`src/rtl/agc_io_pkg.sv`:
```
// agc_io_pkg: shared word type and select-width helper for the AGC I/O hub.
//   WORD_WIDTH : default AGC word width (15)
//   word_t     : one AGC word
//   sel_w(n)   : channel select width for n channels (at least 1)
package agc_io_pkg;
   localparam int WORD_WIDTH = 15;
   typedef logic [WORD_WIDTH-1:0] word_t;
   function automatic int sel_w(input int n);
      return n > 1 ? $clog2(n) : 1;
   endfunction
endpackage

```
`src/rtl/agc_io_hub_if.sv`:
```
// agc_io_hub_if: Core-side and peripheral-side signals of the AGC I/O hub.
//   master : Core and peripherals (drive requests, input words, output ready, err_clear)
//   slave  : the hub (drives read data, stall, ready/valid, output words, sticky flags)
interface agc_io_hub_if import agc_io_pkg::*; #(
   parameter int WIDTH  = WORD_WIDTH,
   parameter int NUM_CH = 8,
   parameter int SEL_W  = sel_w(NUM_CH)
);
   logic [SEL_W-1:0]              IO_read_sel;
   logic                          IO_read_en;
   logic [WIDTH-1:0]              IO_read_data;
   logic [SEL_W-1:0]              IO_write_sel;
   logic                          IO_write_en;
   logic [WIDTH-1:0]              IO_write_data;
   logic                          stall;
   logic [NUM_CH-1:0][WIDTH-1:0]  ext_in_data;
   logic [NUM_CH-1:0]             ext_in_valid;
   logic [NUM_CH-1:0]             ext_in_ready;
   logic [NUM_CH-1:0][WIDTH-1:0]  ext_out_data;
   logic [NUM_CH-1:0]             ext_out_valid;
   logic [NUM_CH-1:0]             ext_out_ready;
   logic [NUM_CH-1:0]             rd_underflow;
   logic [NUM_CH-1:0]             wr_overflow;
   logic                          err_clear;
   modport master (
      output IO_read_sel, IO_read_en, IO_write_sel, IO_write_en, IO_write_data,
             ext_in_data, ext_in_valid, ext_out_ready, err_clear,
      input  IO_read_data, stall, ext_in_ready, ext_out_data, ext_out_valid,
             rd_underflow, wr_overflow
   );
   modport slave (
      input  IO_read_sel, IO_read_en, IO_write_sel, IO_write_en, IO_write_data,
             ext_in_data, ext_in_valid, ext_out_ready, err_clear,
      output IO_read_data, stall, ext_in_ready, ext_out_data, ext_out_valid,
             rd_underflow, wr_overflow
   );
endinterface

```
`src/rtl/agc_io_fifo.sv`:
```
// agc_io_fifo: per-channel synchronous input FIFO.
//   clock, reset_n : clock, async active-low reset (empties the FIFO)
//   push, din      : write din when not full
//   pop            : drop head when not empty
//   head           : oldest word; full, empty : occupancy status
module agc_io_fifo #(
   parameter int WIDTH = 15,
   parameter int DEPTH = 4
) (
   input  logic             clock,
   input  logic             reset_n,
   input  logic             push,
   input  logic             pop,
   input  logic [WIDTH-1:0] din,
   output logic [WIDTH-1:0] head,
   output logic             full,
   output logic             empty
);
   localparam int AW = $clog2(DEPTH);
   logic [WIDTH-1:0] mem [DEPTH];
   logic [AW-1:0]    rp, wp;
   logic [AW:0]      cnt;
   logic             do_push, do_pop;
   assign full    = cnt == (AW+1)'(DEPTH);
   assign empty   = cnt == '0;
   assign head    = mem[rp];
   assign do_push = push && !full;
   assign do_pop  = pop && !empty;
   // storage needs no reset: an empty FIFO never exposes its head
   always_ff @(posedge clock)
      if (do_push) mem[wp] <= din;
   always_ff @(posedge clock or negedge reset_n)
      if (!reset_n) begin
         rp  <= '0;
         wp  <= '0;
         cnt <= '0;
      end else begin
         if (do_push) wp <= wp + AW'(1);
         if (do_pop) rp <= rp + AW'(1);
         cnt <= cnt + (AW+1)'(do_push) - (AW+1)'(do_pop);
      end
endmodule

```
`src/rtl/agc_io_hub.sv`:
```
// agc_io_hub: NUM_CH-channel I/O hub between the AGC Core IO ports and peripherals.
//   clock, reset_n : clock, async active-low reset
//   io (slave)     : Core read/write ports and stall, per-channel input FIFO
//                    valid/ready, one-deep output buffer valid/ready, sticky flags
module agc_io_hub import agc_io_pkg::*; #(
   parameter int                WIDTH      = WORD_WIDTH,
   parameter int                NUM_CH     = 8,
   parameter int                SEL_W      = sel_w(NUM_CH),
   parameter int                FIFO_DEPTH = 4,
   parameter logic [NUM_CH-1:0] BLOCK_MASK = {NUM_CH{1'b1}}
) (
   input logic        clock,
   input logic        reset_n,
   agc_io_hub_if.slave io
);
   logic [NUM_CH-1:0]             empty, full, pop, load, rd_hit;
   logic [WIDTH-1:0]              head [NUM_CH];
   logic [WIDTH-1:0]              last_read [NUM_CH];
   logic [NUM_CH-1:0][WIDTH-1:0]  out_data;
   logic [NUM_CH-1:0]             out_valid, udf, ovf;
   logic [SEL_W-1:0]              rsel, wsel;
   logic rd_in, wr_in, rd_req, wr_req, rd_stall, wr_stall, stall;
   assign rsel   = io.IO_read_sel;
   assign wsel   = io.IO_write_sel;
   // selects beyond NUM_CH are inert: read 0, write ignored, no stall or flags
   assign rd_in  = {1'b0, rsel} < (SEL_W+1)'(NUM_CH);
   assign wr_in  = {1'b0, wsel} < (SEL_W+1)'(NUM_CH);
   assign rd_req = io.IO_read_en && rd_in;
   assign wr_req = io.IO_write_en && wr_in;
   assign rd_stall = rd_req && empty[rsel] && BLOCK_MASK[rsel];
   assign wr_stall = wr_req && out_valid[wsel] && !io.ext_out_ready[wsel] && BLOCK_MASK[wsel];
   // a stall from either side freezes both sides so the Core cycle is atomic
   assign stall    = rd_stall || wr_stall;
   assign io.stall = stall;
   assign io.IO_read_data = !rd_in ? '0 : (rd_req && !empty[rsel]) ? head[rsel] : last_read[rsel];
   assign io.ext_in_ready  = ~full;
   assign io.ext_out_data  = out_data;
   assign io.ext_out_valid = out_valid;
   assign io.rd_underflow  = udf;
   assign io.wr_overflow   = ovf;
   for (genvar i = 0; i < NUM_CH; i++) begin : g_ch
      assign rd_hit[i] = rd_req && !stall && rsel == SEL_W'(i);
      assign pop[i]    = rd_hit[i] && !empty[i];
      // non-blocking channels reach here even when full: that is the overwrite
      assign load[i]   = wr_req && !stall && wsel == SEL_W'(i);
      agc_io_fifo #(.WIDTH(WIDTH), .DEPTH(FIFO_DEPTH)) u_fifo (
         .clock(clock), .reset_n(reset_n),
         .push(io.ext_in_valid[i]), .pop(pop[i]), .din(io.ext_in_data[i]),
         .head(head[i]), .full(full[i]), .empty(empty[i])
      );
   end
   always_ff @(posedge clock or negedge reset_n)
      if (!reset_n) begin
         for (int i = 0; i < NUM_CH; i++) last_read[i] <= '0;
         out_data  <= '0;
         out_valid <= '0;
         udf       <= '0;
         ovf       <= '0;
      end else begin
         for (int i = 0; i < NUM_CH; i++) begin
            if (pop[i]) last_read[i] <= head[i];
            if (load[i]) out_data[i] <= io.IO_write_data;
         end
         out_valid <= load | (out_valid & ~io.ext_out_ready);
         // clear wins over a same-cycle set
         udf <= io.err_clear ? '0 : udf | (rd_hit & empty);
         ovf <= io.err_clear ? '0 : ovf | (load & out_valid & ~io.ext_out_ready);
      end
endmodule
```
`src/flat_wrapper.sv`:
```
// flat-port wrapper written by rule: the top's interface ports become plain ports
module agc_io_hub_flat import agc_io_pkg::*;
#(
   parameter int                WIDTH      = WORD_WIDTH,
   parameter int                NUM_CH     = 8,
   parameter int                SEL_W      = sel_w(NUM_CH),
   parameter int                FIFO_DEPTH = 4,
   parameter logic [NUM_CH-1:0] BLOCK_MASK = {NUM_CH{1'b1}}
)
  (clock, reset_n, io_IO_read_sel, io_IO_read_en, io_IO_write_sel, io_IO_write_en, io_IO_write_data, io_ext_in_data, io_ext_in_valid, io_ext_out_ready, io_err_clear, io_IO_read_data, io_stall, io_ext_in_ready, io_ext_out_data, io_ext_out_valid, io_rd_underflow, io_wr_overflow);
  agc_io_hub_if #(.WIDTH(WIDTH), .NUM_CH(NUM_CH), .SEL_W(SEL_W)) io_i ();
  input logic clock;
  input logic reset_n;
  input wire logic [$bits(io_i.IO_read_sel)-1:0] io_IO_read_sel;
  input wire logic [$bits(io_i.IO_read_en)-1:0] io_IO_read_en;
  input wire logic [$bits(io_i.IO_write_sel)-1:0] io_IO_write_sel;
  input wire logic [$bits(io_i.IO_write_en)-1:0] io_IO_write_en;
  input wire logic [$bits(io_i.IO_write_data)-1:0] io_IO_write_data;
  input wire logic [$bits(io_i.ext_in_data)-1:0] io_ext_in_data;
  input wire logic [$bits(io_i.ext_in_valid)-1:0] io_ext_in_valid;
  input wire logic [$bits(io_i.ext_out_ready)-1:0] io_ext_out_ready;
  input wire logic [$bits(io_i.err_clear)-1:0] io_err_clear;
  output wire logic [$bits(io_i.IO_read_data)-1:0] io_IO_read_data;
  output wire logic [$bits(io_i.stall)-1:0] io_stall;
  output wire logic [$bits(io_i.ext_in_ready)-1:0] io_ext_in_ready;
  output wire logic [$bits(io_i.ext_out_data)-1:0] io_ext_out_data;
  output wire logic [$bits(io_i.ext_out_valid)-1:0] io_ext_out_valid;
  output wire logic [$bits(io_i.rd_underflow)-1:0] io_rd_underflow;
  output wire logic [$bits(io_i.wr_overflow)-1:0] io_wr_overflow;
  assign io_i.IO_read_sel = io_IO_read_sel;
  assign io_i.IO_read_en = io_IO_read_en;
  assign io_i.IO_write_sel = io_IO_write_sel;
  assign io_i.IO_write_en = io_IO_write_en;
  assign io_i.IO_write_data = io_IO_write_data;
  assign io_i.ext_in_data = io_ext_in_data;
  assign io_i.ext_in_valid = io_ext_in_valid;
  assign io_i.ext_out_ready = io_ext_out_ready;
  assign io_i.err_clear = io_err_clear;
  assign io_IO_read_data = io_i.IO_read_data;
  assign io_stall = io_i.stall;
  assign io_ext_in_ready = io_i.ext_in_ready;
  assign io_ext_out_data = io_i.ext_out_data;
  assign io_ext_out_valid = io_i.ext_out_valid;
  assign io_rd_underflow = io_i.rd_underflow;
  assign io_wr_overflow = io_i.wr_overflow;
  agc_io_hub #(.WIDTH(WIDTH), .NUM_CH(NUM_CH), .SEL_W(SEL_W), .FIFO_DEPTH(FIFO_DEPTH), .BLOCK_MASK(BLOCK_MASK)) u_core (.clock(clock), .reset_n(reset_n), .io(io_i));
endmodule
```
`config.mk`:
```
export PLATFORM = ihp-sg13g2
export DESIGN_NAME = agc_io_hub_flat
export DESIGN_NICKNAME = d
export VERILOG_FILES = /design/src/rtl/agc_io_pkg.sv /design/src/rtl/agc_io_hub_if.sv /design/src/rtl/agc_io_fifo.sv /design/src/rtl/agc_io_hub.sv /design/src/flat_wrapper.sv
export SDC_FILE = /design/constraint.sdc
export NUM_CORES = 1
export LEC_CHECK = 0
export BUFFER_PORTS_ARGS = -buffer_cell sg13g2_buf_2
export CAP_MARGIN = 40
export CORE_ASPECT_RATIO = 1.25
export CORE_UTILIZATION = 64
export DETAILED_ROUTE_END_ITERATION = 6
export GPL_ROUTABILITY_DRIVEN = 0
export PLACE_DENSITY_LB_ADDON = 0.2
export SLEW_MARGIN = 20
export SYNTH_ARGS = -nofsm -noshare
export SYNTH_HDL_FRONTEND = slang
export SYNTH_HIERARCHICAL = 1
export SYNTH_SLANG_ARGS = --single-unit
export TNS_END_PERCENT = 30
```
`constraint.sdc`:
```
create_clock -name clock -period 4.9 [get_ports clock]
set_input_delay 0.98 -clock clock [delete_from_list [all_inputs] [get_ports clock]]
set_output_delay 0.98 -clock clock [all_outputs]
set_load 0.005 [all_outputs]
```
==> results.sh, run 1 <==
export IMPL_synthTopCellsByArea="dfrbpq_1 (59%), mux2_1 (19%), mux4_1 (11%)"
export IMPL_synth_top_area_share_pct=58.6
export IMPL_yosysMostFrequentCell="dfrbpq_1"
export IMPL_dieWidth_um=324
export IMPL_synth_avg_cell_area_um2=29.0
export IMPL_grt_max_degree=17
export IMPL_synthTopCellsByCount="dfrbpq_1 (800), mux2_1 (688), mux4_1 (197), buf_1 (54), mux2_2 (44)"
export IMPL_switchingPower_w=0.00600
export IMPL_ir_drop_v=0.00533
export IMPL_start_util_pct=64.5
export IMPL_grt_overflow=0
export IMPL_crit_type="in -> out"
export IMPL_utilization_pct=75.0
export IMPL_grt_antenna_before_repair=0
export IMPL_synth_seq_cells=800
export IMPL_boundaryPins=330
export IMPL_fp_row_count=95
export IMPL_fin_crit_sh_pct=78.9
export IMPL_hold_viol=0
export IMPL_synthCells=2305
export IMPL_wirelength_um=126000
export IMPL_synthFlopType="dfrbpq_1"
export IMPL_setup_viol=0
export IMPL_cp_slowest_cell="buf_1"
export IMPL_critPathBufInv=5
export IMPL_worstPathRequired_ns=3.92
export IMPL_rsz0062_at_grt="no"
export IMPL_clkPwrFrac_pct=21.4
export IMPL_cap_viol_max_count=0
export IMPL_path_common_cell="buf_1"
export IMPL_synthDistinctLibCells=39
export IMPL_drv_fanout=1
export IMPL_reg2reg_depth=10
export IMPL_p_total_w=0.0267
export IMPL_p_int_w=0.0207
export IMPL_placed_cells=3128
export IMPL_wl_metal3_um=55100
export IMPL_drcViolationCount=0
export IMPL_path_cells="buf_2, buf_1, mux2_1, mux4_1, nand2b_1, buf_1, buf_1, mux4_1, buf_2"
export IMPL_grt_pass1_wl_um=187000
export IMPL_core_area_mm2=0.104
export IMPL_slew_limit_headroom_pct=60.7
export IMPL_drtIter0Drc=1252
export IMPL_cts_hold_buf=0
export IMPL_htreeDepth=4
export IMPL_crit_arrival_ns=2.89
export IMPL_period_minus_slack_ns=3.87
export IMPL_yosysTopAreaCell="dfrbpq_1"
export IMPL_fin_setup_tns_ns=0
export IMPL_hold_class="reg -> reg"
export IMPL_yosysSeqAreaShare_pct=58.6
export IMPL_final_cell_area_mm2=0.0777
export IMPL_grt_pass1_vias=23200
export IMPL_fin_skew_ns=0.0121
export IMPL_taps=0
export IMPL_cts_sinks=800
export IMPL_yosys_warnings=12
export IMPL_root_buffer="buf_16"
export IMPL_fin_cells=3257
export IMPL_syn2layout_area_growth_pct=16.3
export IMPL_crit_path_end_kind="primary output"
export IMPL_dr_total_vias=21500
export IMPL_tightest_slew_ns=0.985
export IMPL_port_buffers=329
export IMPL_p_per_area_mw_per_mm2=343
export IMPL_drive_above_1_share_pct=17.1
export IMPL_clock_path_buffers=3
export IMPL_violations="fanout limit"
export IMPL_cts_setup_buffers=0
export IMPL_cts_tree="done"
export IMPL_p_leak_nw=2290
export IMPL_wl_per_cell_um=38.8
export IMPL_holdPathStages=1
export IMPL_clock_latency_ns=0.34
export IMPL_finalMaxSlewViolations=0
export IMPL_crit_family="buffers and inverters"
export IMPL_cts_made_buffers=117
export IMPL_via_per_inst=6.61
export IMPL_cp_num_cells=9
export IMPL_dpl_instance_area_mm2=0.0719
export IMPL_p_sw_share_pct=22.5
export IMPL_status="finished, violations left"
export IMPL_drtAntennaViolNets=0
export IMPL_die_area_mm2=0.128
export IMPL_pwr_share_comb_pct=25.0
export IMPL_layout_nets=3409
export IMPL_wl_metal2_um=68100
export IMPL_max_stage_delay_ns=0.38
export IMPL_syn_area_mm2=0.0669
export IMPL_fp_dieH_um=396
export IMPL_crit_path_start_kind="primary input"
export IMPL_fmax_mhz=259
export IMPL_cp_max_fo=8
export IMPL_dp_hpwl_um=97900
export IMPL_wl_metal4_um=3110
export IMPL_track_usage_pct=12.5
export IMPL_diodes=0
export IMPL_clk_pin_slew_ns=0.03
export IMPL_cts_resized=0
export IMPL_pwr_share_seq_pct=53.6
export IMPL_drt_first_pass_iters=5
[per-layer routing]
| layer | up-vias | track usage (%) | share of wire (%) |
|---|---|---|---|
| Metal1 | 10700 | - | - |
| Metal2 | 10400 | 31.7 | 54 |
| Metal3 | 451 | 19.3 | 44 |
| Metal4 | 0 | 0.161 | 2.5 |
| Metal5 | - | 0 | 0 |
[cell families after synthesis]
logic type / share of synthesized area, %
xor+xnor: 0.868
flops: 58.6
simple gates: 3.84
mux: 31.2
compound gates: 0.925
buf+inv: 4.44
other cells: 0.0868
[worst register-to-register path: stages, from the launching register on]
cell,delay (ns)
dfrbpq_1,0.28
nor3_1,0.19
mux2_1,0.16
mux4_1,0.23
nand2b_1,0.14
buf_1,0.16
nor4_1,0.75
buf_2,0.31
buf_1,0.14
nand3b_1,0.15
xnor2_1,0.13
[cell type report]
class | instances | area [um^2]
clock buffer | 129 | 5850
fill | 3713 | 25900
inverter | 25 | 158
multi-input combinational | 1297 | 24600
sequential | 800 | 39200
tie | 480 | 3480
timing repair buffer | 526 | 4420
[power groups by stage]
stage	Clock, W	Combinational (W)	Sequential [W]
floorplan	0	0.00498	0.0138
global route	0.00594	0.00709	0.0145
global placement	0	0.00649	0.0142
finish	0.00571	0.00666	0.0143
CTS	0.00573	0.00669	0.0143
detailed placement	0	0.00661	0.0143
[cells in the final DEF (no fill, tap or decap), types with 8 or more instances in the layout]
cell type	Yosys	routed
a21oi_2	8	8
dfrbpq_1	800	800
nor3_1	27	27
nor2b_1	43	43
xnor2_1	32	32
buf_1	54	194
buf_2	37	332
a21o_1	10	10
tiehi	8	480
nand3b_1	8	8
mux4_1	197	197
xor2_1	8	8
a21oi_1	8	8
nand3_1	20	20
buf_16	16	129
nor2_2	12	12
mux2_1	688	688
inv_1	21	21
nand2_1	22	22
mux2_2	44	44
nand2b_1	29	29
and2_1	17	17
o21ai_1	29	29
nand2_2	16	16
nor2_1	42	42
[final timing paths]
kind                                                           end  slack, ns                              startpoint
setup / recovery                               io_IO_read_data[14]       1.03                       io_IO_read_sel[2]
hold / removal                 u_core/io.rd_underflow[2]$_DFF_PN0_       0.27     u_core/io.rd_underflow[2]$_DFF_PN0_
setup reg to reg           u_core/g_ch[0].u_fifo/rp[1]$_DFFE_PN0P_       2.13  u_core/g_ch[5].u_fifo/cnt[2]$_DFF_PN0_
hold reg to reg                u_core/io.rd_underflow[2]$_DFF_PN0_       0.27     u_core/io.rd_underflow[2]$_DFF_PN0_
max in group asynchronous   u_core/io.ext_out_data[64]$_DFFE_PN0P_       2.71                                 reset_n
min in group asynchronous  u_core/g_ch[2].u_fifo/wp[1]$_DFFE_PN0P_       0.95                                 reset_n
[per-stage QoR]
stage	worst slack [ns]	hold WS (ns)
finish	1.03	0.274
global route	0.979	0.284
CTS	1.07	0.274
detailed placement	1.08	0.266
global placement	1.16	0.263
floorplan	1.78	0.265
[flip-flops by register name (all words and copies together) (netlist names)]
signal,cells
u_core/g_ch.u_fifo/cnt,24
u_core/g_ch.u_fifo/mem,480
u_core/g_ch.u_fifo/rp,16
u_core/g_ch.u_fifo/wp,16
u_core/io.ext_out_data,120
u_core/io.ext_out_valid,8
u_core/io.rd_underflow,8
u_core/io.wr_overflow,8
u_core/last_read,120
Note: power is estimated with default switching activity, not from simulation.
==> run 2, diff against run 1 <==
- ABC_AREA: not set -> 1
- CORE_UTILIZATION: 64 -> 59
- clock period: 4.9 -> 3.6 ns (I/O delays scaled with it)
==> run 2 against run 1 <==
Against the previous run:
- sequential power up 31%
- first-iteration DRC count up 75%
- largest cell class unchanged
- wire length rose by 18%
- sequential share of layout area decreased by 2.2 points
- critical endpoint is now io_IO_read_data[2]
- the flow still finishes with violations (fanout limit)
- area after synthesis is 3.7% higher
- cell count increased by 63%
- hold slack got worse by 0.0025 ns
==> results.sh, run 2 <==
export IMPL_status="finished, violations left"
export IMPL_violations="fanout limit"
export IMPL_fin_skew_ns=0.0222
export IMPL_clock_latency_ns=0.37
export IMPL_worstPathRequired_ns=2.88
export IMPL_via_per_inst=6.06
export IMPL_metal2_usage_pct=32.2
export IMPL_synth_top_area_share_pct=56.5
export IMPL_fmax_mhz=326
export IMPL_tightest_slew_ns=0.442
export IMPL_wl_metal2_um=73700
export IMPL_synthTopCellsByCount="nand2_1 (1177), dfrbpq_1 (800), o21ai_1 (551), a21oi_1 (285), nand3_1 (251)"
export IMPL_wirelength_um=149000
export IMPL_grt_antenna_before_repair=0
export IMPL_placed_cells=5168
export IMPL_synth_seq_cells=800
export IMPL_fp_row_count=101
export IMPL_final_common_cell="nand2_1"
export IMPL_root_buffer="buf_16"
export IMPL_start_util_pct=59.3
export IMPL_synthFlopType="dfrbpq_1"
export IMPL_drtIter0Drc=2192
export IMPL_synthTopCellsByArea="dfrbpq_1 (57%), nand2_1 (12%), o21ai_1 (7.2%)"
export IMPL_finalMaxSlewViolations=0
export IMPL_synthDistinctLibCells=29
export IMPL_fp_dieH_um=418
export IMPL_grt_use_metal3_pct=20.9
export IMPL_drive_above_1_share_pct=13.3
export IMPL_syn2layout_area_growth_pct=17.2
export IMPL_p_total_w=0.0346
export IMPL_drv_fanout=1
export IMPL_rsz0062_at_grt="no"
export IMPL_slew_limit_headroom_pct=82.4
export IMPL_yosysMostFrequentCell="nand2_1"
export IMPL_yosysSeqAreaShare_pct=56.5
export IMPL_wl_metal3_um=65300
export IMPL_crit_arrival_ns=2.35
export IMPL_crit_type="in -> out"
export IMPL_final_cell_area_mm2=0.0813
export IMPL_crit_path_start_kind="primary input"
export IMPL_grt_max_degree=17
export IMPL_drcViolationCount=0
export IMPL_syn_area_mm2=0.0694
export IMPL_cts_setup_buffers=0
export IMPL_cts_made_buffers=117
export IMPL_grt_overflow=0
export IMPL_ir_drop_v=0.0131
export IMPL_taps=0
export IMPL_dp_hpwl_um=116000
export IMPL_track_usage_pct=13.2
export IMPL_critPathBufInv=7
export IMPL_grt_use_metal4_pct=0.865
export IMPL_boundaryPins=330
export IMPL_yosysTopAreaCell="dfrbpq_1"
export IMPL_clk_pin_slew_ns=0.02
export IMPL_wl_per_cell_um=28.0
export IMPL_p_leak_nw=2730
export IMPL_drtAntennaViolNets=0
export IMPL_grt_pass1_wl_um=224000
export IMPL_cts_tree="done"
export IMPL_setup_viol=0
export IMPL_crit_family="buffers and inverters"
export IMPL_cp_max_fo=8
export IMPL_p_per_area_mw_per_mm2=426
export IMPL_layout_nets=5449
export IMPL_regMostFlops="u_core/g_ch.u_fifo/mem"
export IMPL_fin_crit_sh_pct=85.2
export IMPL_htreeDepth=4
export IMPL_grt_pass1_vias=31700
export IMPL_synth_avg_cell_area_um2=16.3
export IMPL_synthCells=4255
export IMPL_dr_total_vias=32100
export IMPL_cts_hold_buf=0
export IMPL_max_stage_delay_ns=0.19
export IMPL_diodes=0
export IMPL_cp_slowest_cell="a221oi_1"
export IMPL_cap_viol_max_count=0
export IMPL_hold_viol=0
export IMPL_cts_sinks=800
export IMPL_path_cells="buf_2, inv_2, nor2_2, buf_2, buf_1, buf_1, buf_1, a221oi_1, a22oi_1, nand2_1, o21ai_1, buf_2"
export IMPL_period_minus_slack_ns=3.07
export IMPL_cts_resized=0
export IMPL_hold_class="reg -> reg"
export IMPL_dpl_instance_area_mm2=0.0754
export IMPL_drt_first_pass_iters=5
export IMPL_port_buffers=329
export IMPL_die_area_mm2=0.143
export IMPL_largest_reg_flops=480
export IMPL_clock_path_buffers=3
export IMPL_busiest_layer="Metal2"
export IMPL_dieWidth_um=342
export IMPL_fin_cells=5297
export IMPL_yosys_warnings=12
export IMPL_final_cell_mix="nand2_1 (1177), dfrbpq_1 (800), o21ai_1 (551), tiehi (480), buf_1 (427)"
export IMPL_crit_path_end_kind="primary output"
export IMPL_core_area_mm2=0.117
export IMPL_fin_setup_tns_ns=0
export IMPL_wl_metal4_um=9280
## run 2: cell count changes in the layout (fill, tap and decap cells not counted), sizes merged, moves of 20 or more
cell and change:
a221oi +25, mux4 -197, nor3 -20, nand2 +1290, mux2 -732, inv +244
nand2b -25, o21ai +522, nand3 +231, a22oi +195, a21oi +270, buf +238
## run 2: final timing paths
path | end | slack [ns] | start | depth (start not counted)
hold / removal | u_core/io.wr_overflow[3]$_DFF_PN0_ | 0.27 | u_core/io.wr_overflow[3]$_DFF_PN0_ | 1
setup reg to reg | u_core/g_ch[2].u_fifo/cnt[2]$_DFF_PN0_ | 1.27 | u_core/g_ch[3].u_fifo/cnt[1]$_DFF_PN0_ | 21
max in group asynchronous | u_core/last_read[99]$_DFFE_PN0P_ | 1.94 | reset_n | 5
min in group asynchronous | u_core/g_ch[7].u_fifo/wp[0]$_DFFE_PN0P_ | 0.71 | reset_n | 1
setup / recovery | io_IO_read_data[2] | 0.53 | io_IO_read_sel[1] | 12
hold reg to reg | u_core/io.wr_overflow[3]$_DFF_PN0_ | 0.27 | u_core/io.wr_overflow[3]$_DFF_PN0_ | 1
## run 2: where the power goes
part           internal [W]  switching [W]
registers            0.0173        0.00158
logic               0.00274        0.00521
clock network       0.00519        0.00264
total                0.0252        0.00943
## run 2: worst reg2reg max path, delay by kind of cell, from the launching register on
kind,cells,stage delay (ns)
AND/OR/NAND/NOR,15,1.04
buffers and inverters,4,0.65
flip-flops,1,0.27
XOR/XNOR,1,0.15
AO/OA/AOI/OAI,1,0.10
## run 2: layer usage
metal   part of all wire [%]  up-vias
Metal1                     -    16300
Metal2                    50    14700
Metal3                    44     1116
Metal4                   6.3       23
Metal5                  0.14        -
## run 2: kinds of logic after synthesis
logic type | share of synthesized area (%)
DFF | 56.5
AOI/OAI and AO/OA | 14.7
buffers and inverters | 7.31
other | 0.0837
and+or+nand+nor | 20.1
xor gates and xnor gates | 1.34
## run 2: area by class of cell
class | instances | area [um^2]
Sequential cell | 800 | 39200
Inverter | 269 | 1550
Multi-Input combinational cell | 2855 | 25000
Timing Repair Buffer | 764 | 6160
Tie cell | 480 | 3480
Clock buffer | 129 | 5850
Fill cell | 5533 | 35600
## run 2: stage by stage
step	hold WS, ns	setup slack, ns	utilization, %
floorplan	0.260	1.34	-
global placement	0.265	0.627	64.5
detailed placement	0.265	0.614	64.5
CTS	0.273	0.553	69.5
global route	0.280	0.352	69.5
finish	0.272	0.533	69.5
==> run 3, diff against run 2 <==
- ABC_AREA: 1 -> not set
==> run 3 against run 2 <==
Against the previous run:
- the run still ends with fanout limit unresolved
- combinational power grew 14%
- flip-flop and latch count unchanged
- count of clock-buffer cells in the layout unchanged
- sequential power grew 3%
- first-iteration DRC count shrank 57%
- critical path depth decreased by 5
- non-clock buffer count is 217 lower
- register-to-register slack lost 0.42 ns
==> results.sh, run 3 (same netlist as run 1, synthesis figures left out) <==
export IMPL_grt_antenna_before_repair=0
export IMPL_boundaryPins=330
export IMPL_setup_viol=0
export IMPL_fp_dieH_um=411
export IMPL_htreeDepth=4
export IMPL_fin_skew_ns=0.0148
export IMPL_track_usage_pct=11.6
export IMPL_largest_reg_flops=480
export IMPL_port_buffers=329
export IMPL_dr_total_vias=21000
export IMPL_pwr_share_seq_pct=53.6
export IMPL_cp_startpoint="u_core/g_ch[5].u_fifo/cnt[2]$_DFF_PN0_"
export IMPL_wl_metal4_um=1400
export IMPL_syn2layout_area_growth_pct=16.5
export IMPL_p_sw_share_pct=22.4
export IMPL_worstPathRequired_ns=2.88
export IMPL_r2r_start="u_core/g_ch[5].u_fifo/cnt[2]$_DFF_PN0_"
export IMPL_crit_path_end_kind="primary output"
export IMPL_cts_setup_buffers=0
export IMPL_placed_cells=3149
export IMPL_via_per_inst=6.40
export IMPL_max_stage_delay_ns=0.46
export IMPL_cts_made_buffers=117
export IMPL_tightest_slew_ns=0.637
export IMPL_clock_latency_ns=0.36
export IMPL_hold_viol=0
export IMPL_final_cell_area_mm2=0.0779
export IMPL_cts_hold_buf=0
export IMPL_wl_metal3_um=56200
export IMPL_fin_cells=3278
export IMPL_dieWidth_um=336
export IMPL_ir_drop_v=0.0108
export IMPL_clock_path_buffers=3
export IMPL_switchingPower_w=0.00811
export IMPL_hold_ws_ns=0.271
export IMPL_p_per_area_mw_per_mm2=465
export IMPL_path_common_cell="mux4_1"
export IMPL_regMostFlops="u_core/g_ch.u_fifo/mem"
export IMPL_period_minus_slack_ns=3.23
export IMPL_core_area_mm2=0.112
export IMPL_crit_type="reg -> out"
export IMPL_p_leak_nw=2800
export IMPL_cap_viol_max_count=0
export IMPL_p_total_w=0.0363
export IMPL_crit_path_start_kind="register"
export IMPL_wirelength_um=125000
export IMPL_grt_overflow=0
export IMPL_cts_sinks=800
export IMPL_drt_first_pass_iters=5
export IMPL_hold_path_startpoint="u_core/io.rd_underflow[2]$_DFF_PN0_"
export IMPL_dpl_instance_area_mm2=0.0721
export IMPL_wl_metal2_um=67800
export IMPL_slew_limit_headroom_pct=74.6
export IMPL_grt_pass1_vias=23200
export IMPL_drcViolationCount=0
export IMPL_cp_slowest_cell="nor3_1"
export IMPL_path_cells="nor3_1, mux2_1, mux4_1, nand2b_1, buf_1, mux4_1, buf_2"
export IMPL_finalMaxSlewViolations=0
export IMPL_pwr_share_comb_pct=24.9
export IMPL_drtAntennaViolNets=0
export IMPL_crit_arrival_ns=2.51
export IMPL_dp_hpwl_um=97400
export IMPL_taps=0
export IMPL_final_common_cell="dfrbpq_1"
export IMPL_fp_row_count=99
export IMPL_fin_setup_tns_ns=0
export IMPL_root_buffer="buf_16"
export IMPL_rsz0062_at_grt="no"
export IMPL_diodes=0
export IMPL_fmax_mhz=310
export IMPL_fin_crit_sh_pct=89.7
export IMPL_grt_pass1_wl_um=185000
export IMPL_status="finished, violations left"
export IMPL_layout_nets=3430
export IMPL_drtIter0Drc=933
export IMPL_drive_above_1_share_pct=17.3
export IMPL_grt_max_degree=17
export IMPL_p_int_w=0.0281
export IMPL_start_util_pct=59.5
export IMPL_die_area_mm2=0.138
export IMPL_wl_per_cell_um=38.3
export IMPL_hold_class="reg -> reg"
export IMPL_cts_tree="done"
export IMPL_final_cell_mix="dfrbpq_1 (800), mux2_1 (688), tiehi (480), buf_2 (342), buf_1 (204)"
export IMPL_cp_max_fo=8
export IMPL_violations="fanout limit"
export IMPL_drv_fanout=1
export IMPL_clk_pin_slew_ns=0.02
export IMPL_clkPwrFrac_pct=21.5
export IMPL_cts_resized=0
## run 3: path summary, 6_finish.rpt
kind                                                           to  cells after the start  slack, ns
min reg2reg                   u_core/io.rd_underflow[2]$_DFF_PN0_                      1       0.27
max reg2reg                u_core/g_ch[5].u_fifo/cnt[1]$_DFF_PN0_                     12       0.85
min                           u_core/io.rd_underflow[2]$_DFF_PN0_                      1       0.27
max                                            io_IO_read_data[2]                      7       0.37
min in group asynchronous  u_core/io.ext_out_data[11]$_DFFE_PN0P_                      2       0.87
max in group asynchronous   u_core/io.ext_out_data[9]$_DFFE_PN0P_                      5       1.85
## run 3: power by group through the flow
stage	Clock, W	Combinational (W)	Sequential, W
3_5_place_dp	0	0.00897	0.0195
5_1_grt	0.00815	0.00963	0.0197
3_3_place_gp	0	0.00886	0.0193
6_report	0.00780	0.00902	0.0194
4_1_cts	0.00784	0.00908	0.0194
2_1_floorplan	0	0.00678	0.0188
## run 3: area by class of cell
| class | count | area [um^2] |
|---|---|---|
| sequential | 800 | 39200 |
| inverter | 25 | 158 |
| fill | 4562 | 34500 |
| clock buffer | 129 | 5850 |
| multi-input combinational | 1297 | 24600 |
| timing repair buffer | 547 | 4600 |
| tie | 480 | 3480 |
## run 3: worst max-delay path: cells and delay by family (launching register included)
| family | cells | cell delay, ns |
|---|---|---|
| buffers and inverters | 2 | 0.48 |
| flip-flops | 1 | 0.26 |
| multiplexers | 3 | 0.78 |
| AND/OR/NAND/NOR | 2 | 0.62 |
## run 3: through the flow
step	setup WS, ns	util [%]
final	0.369	69.3
after global routing	0.170	69.3
after CTS	0.338	69.3
after detailed placement	0.281	64.1
after global placement	0.417	64.1
after floorplan	1.00	-
## run 3: metal layers
| metal | up-vias | share of wire (%) | global-route usage [%] |
|---|---|---|---|
| Metal3 | 192 | 45 | 18.7 |
| Metal5 | - | 0.048 | 0 |
| Metal2 | 10000 | 54 | 28.4 |
| Metal4 | 7 | 1.1 | 0.124 |
| Metal1 | 10800 | - | - |
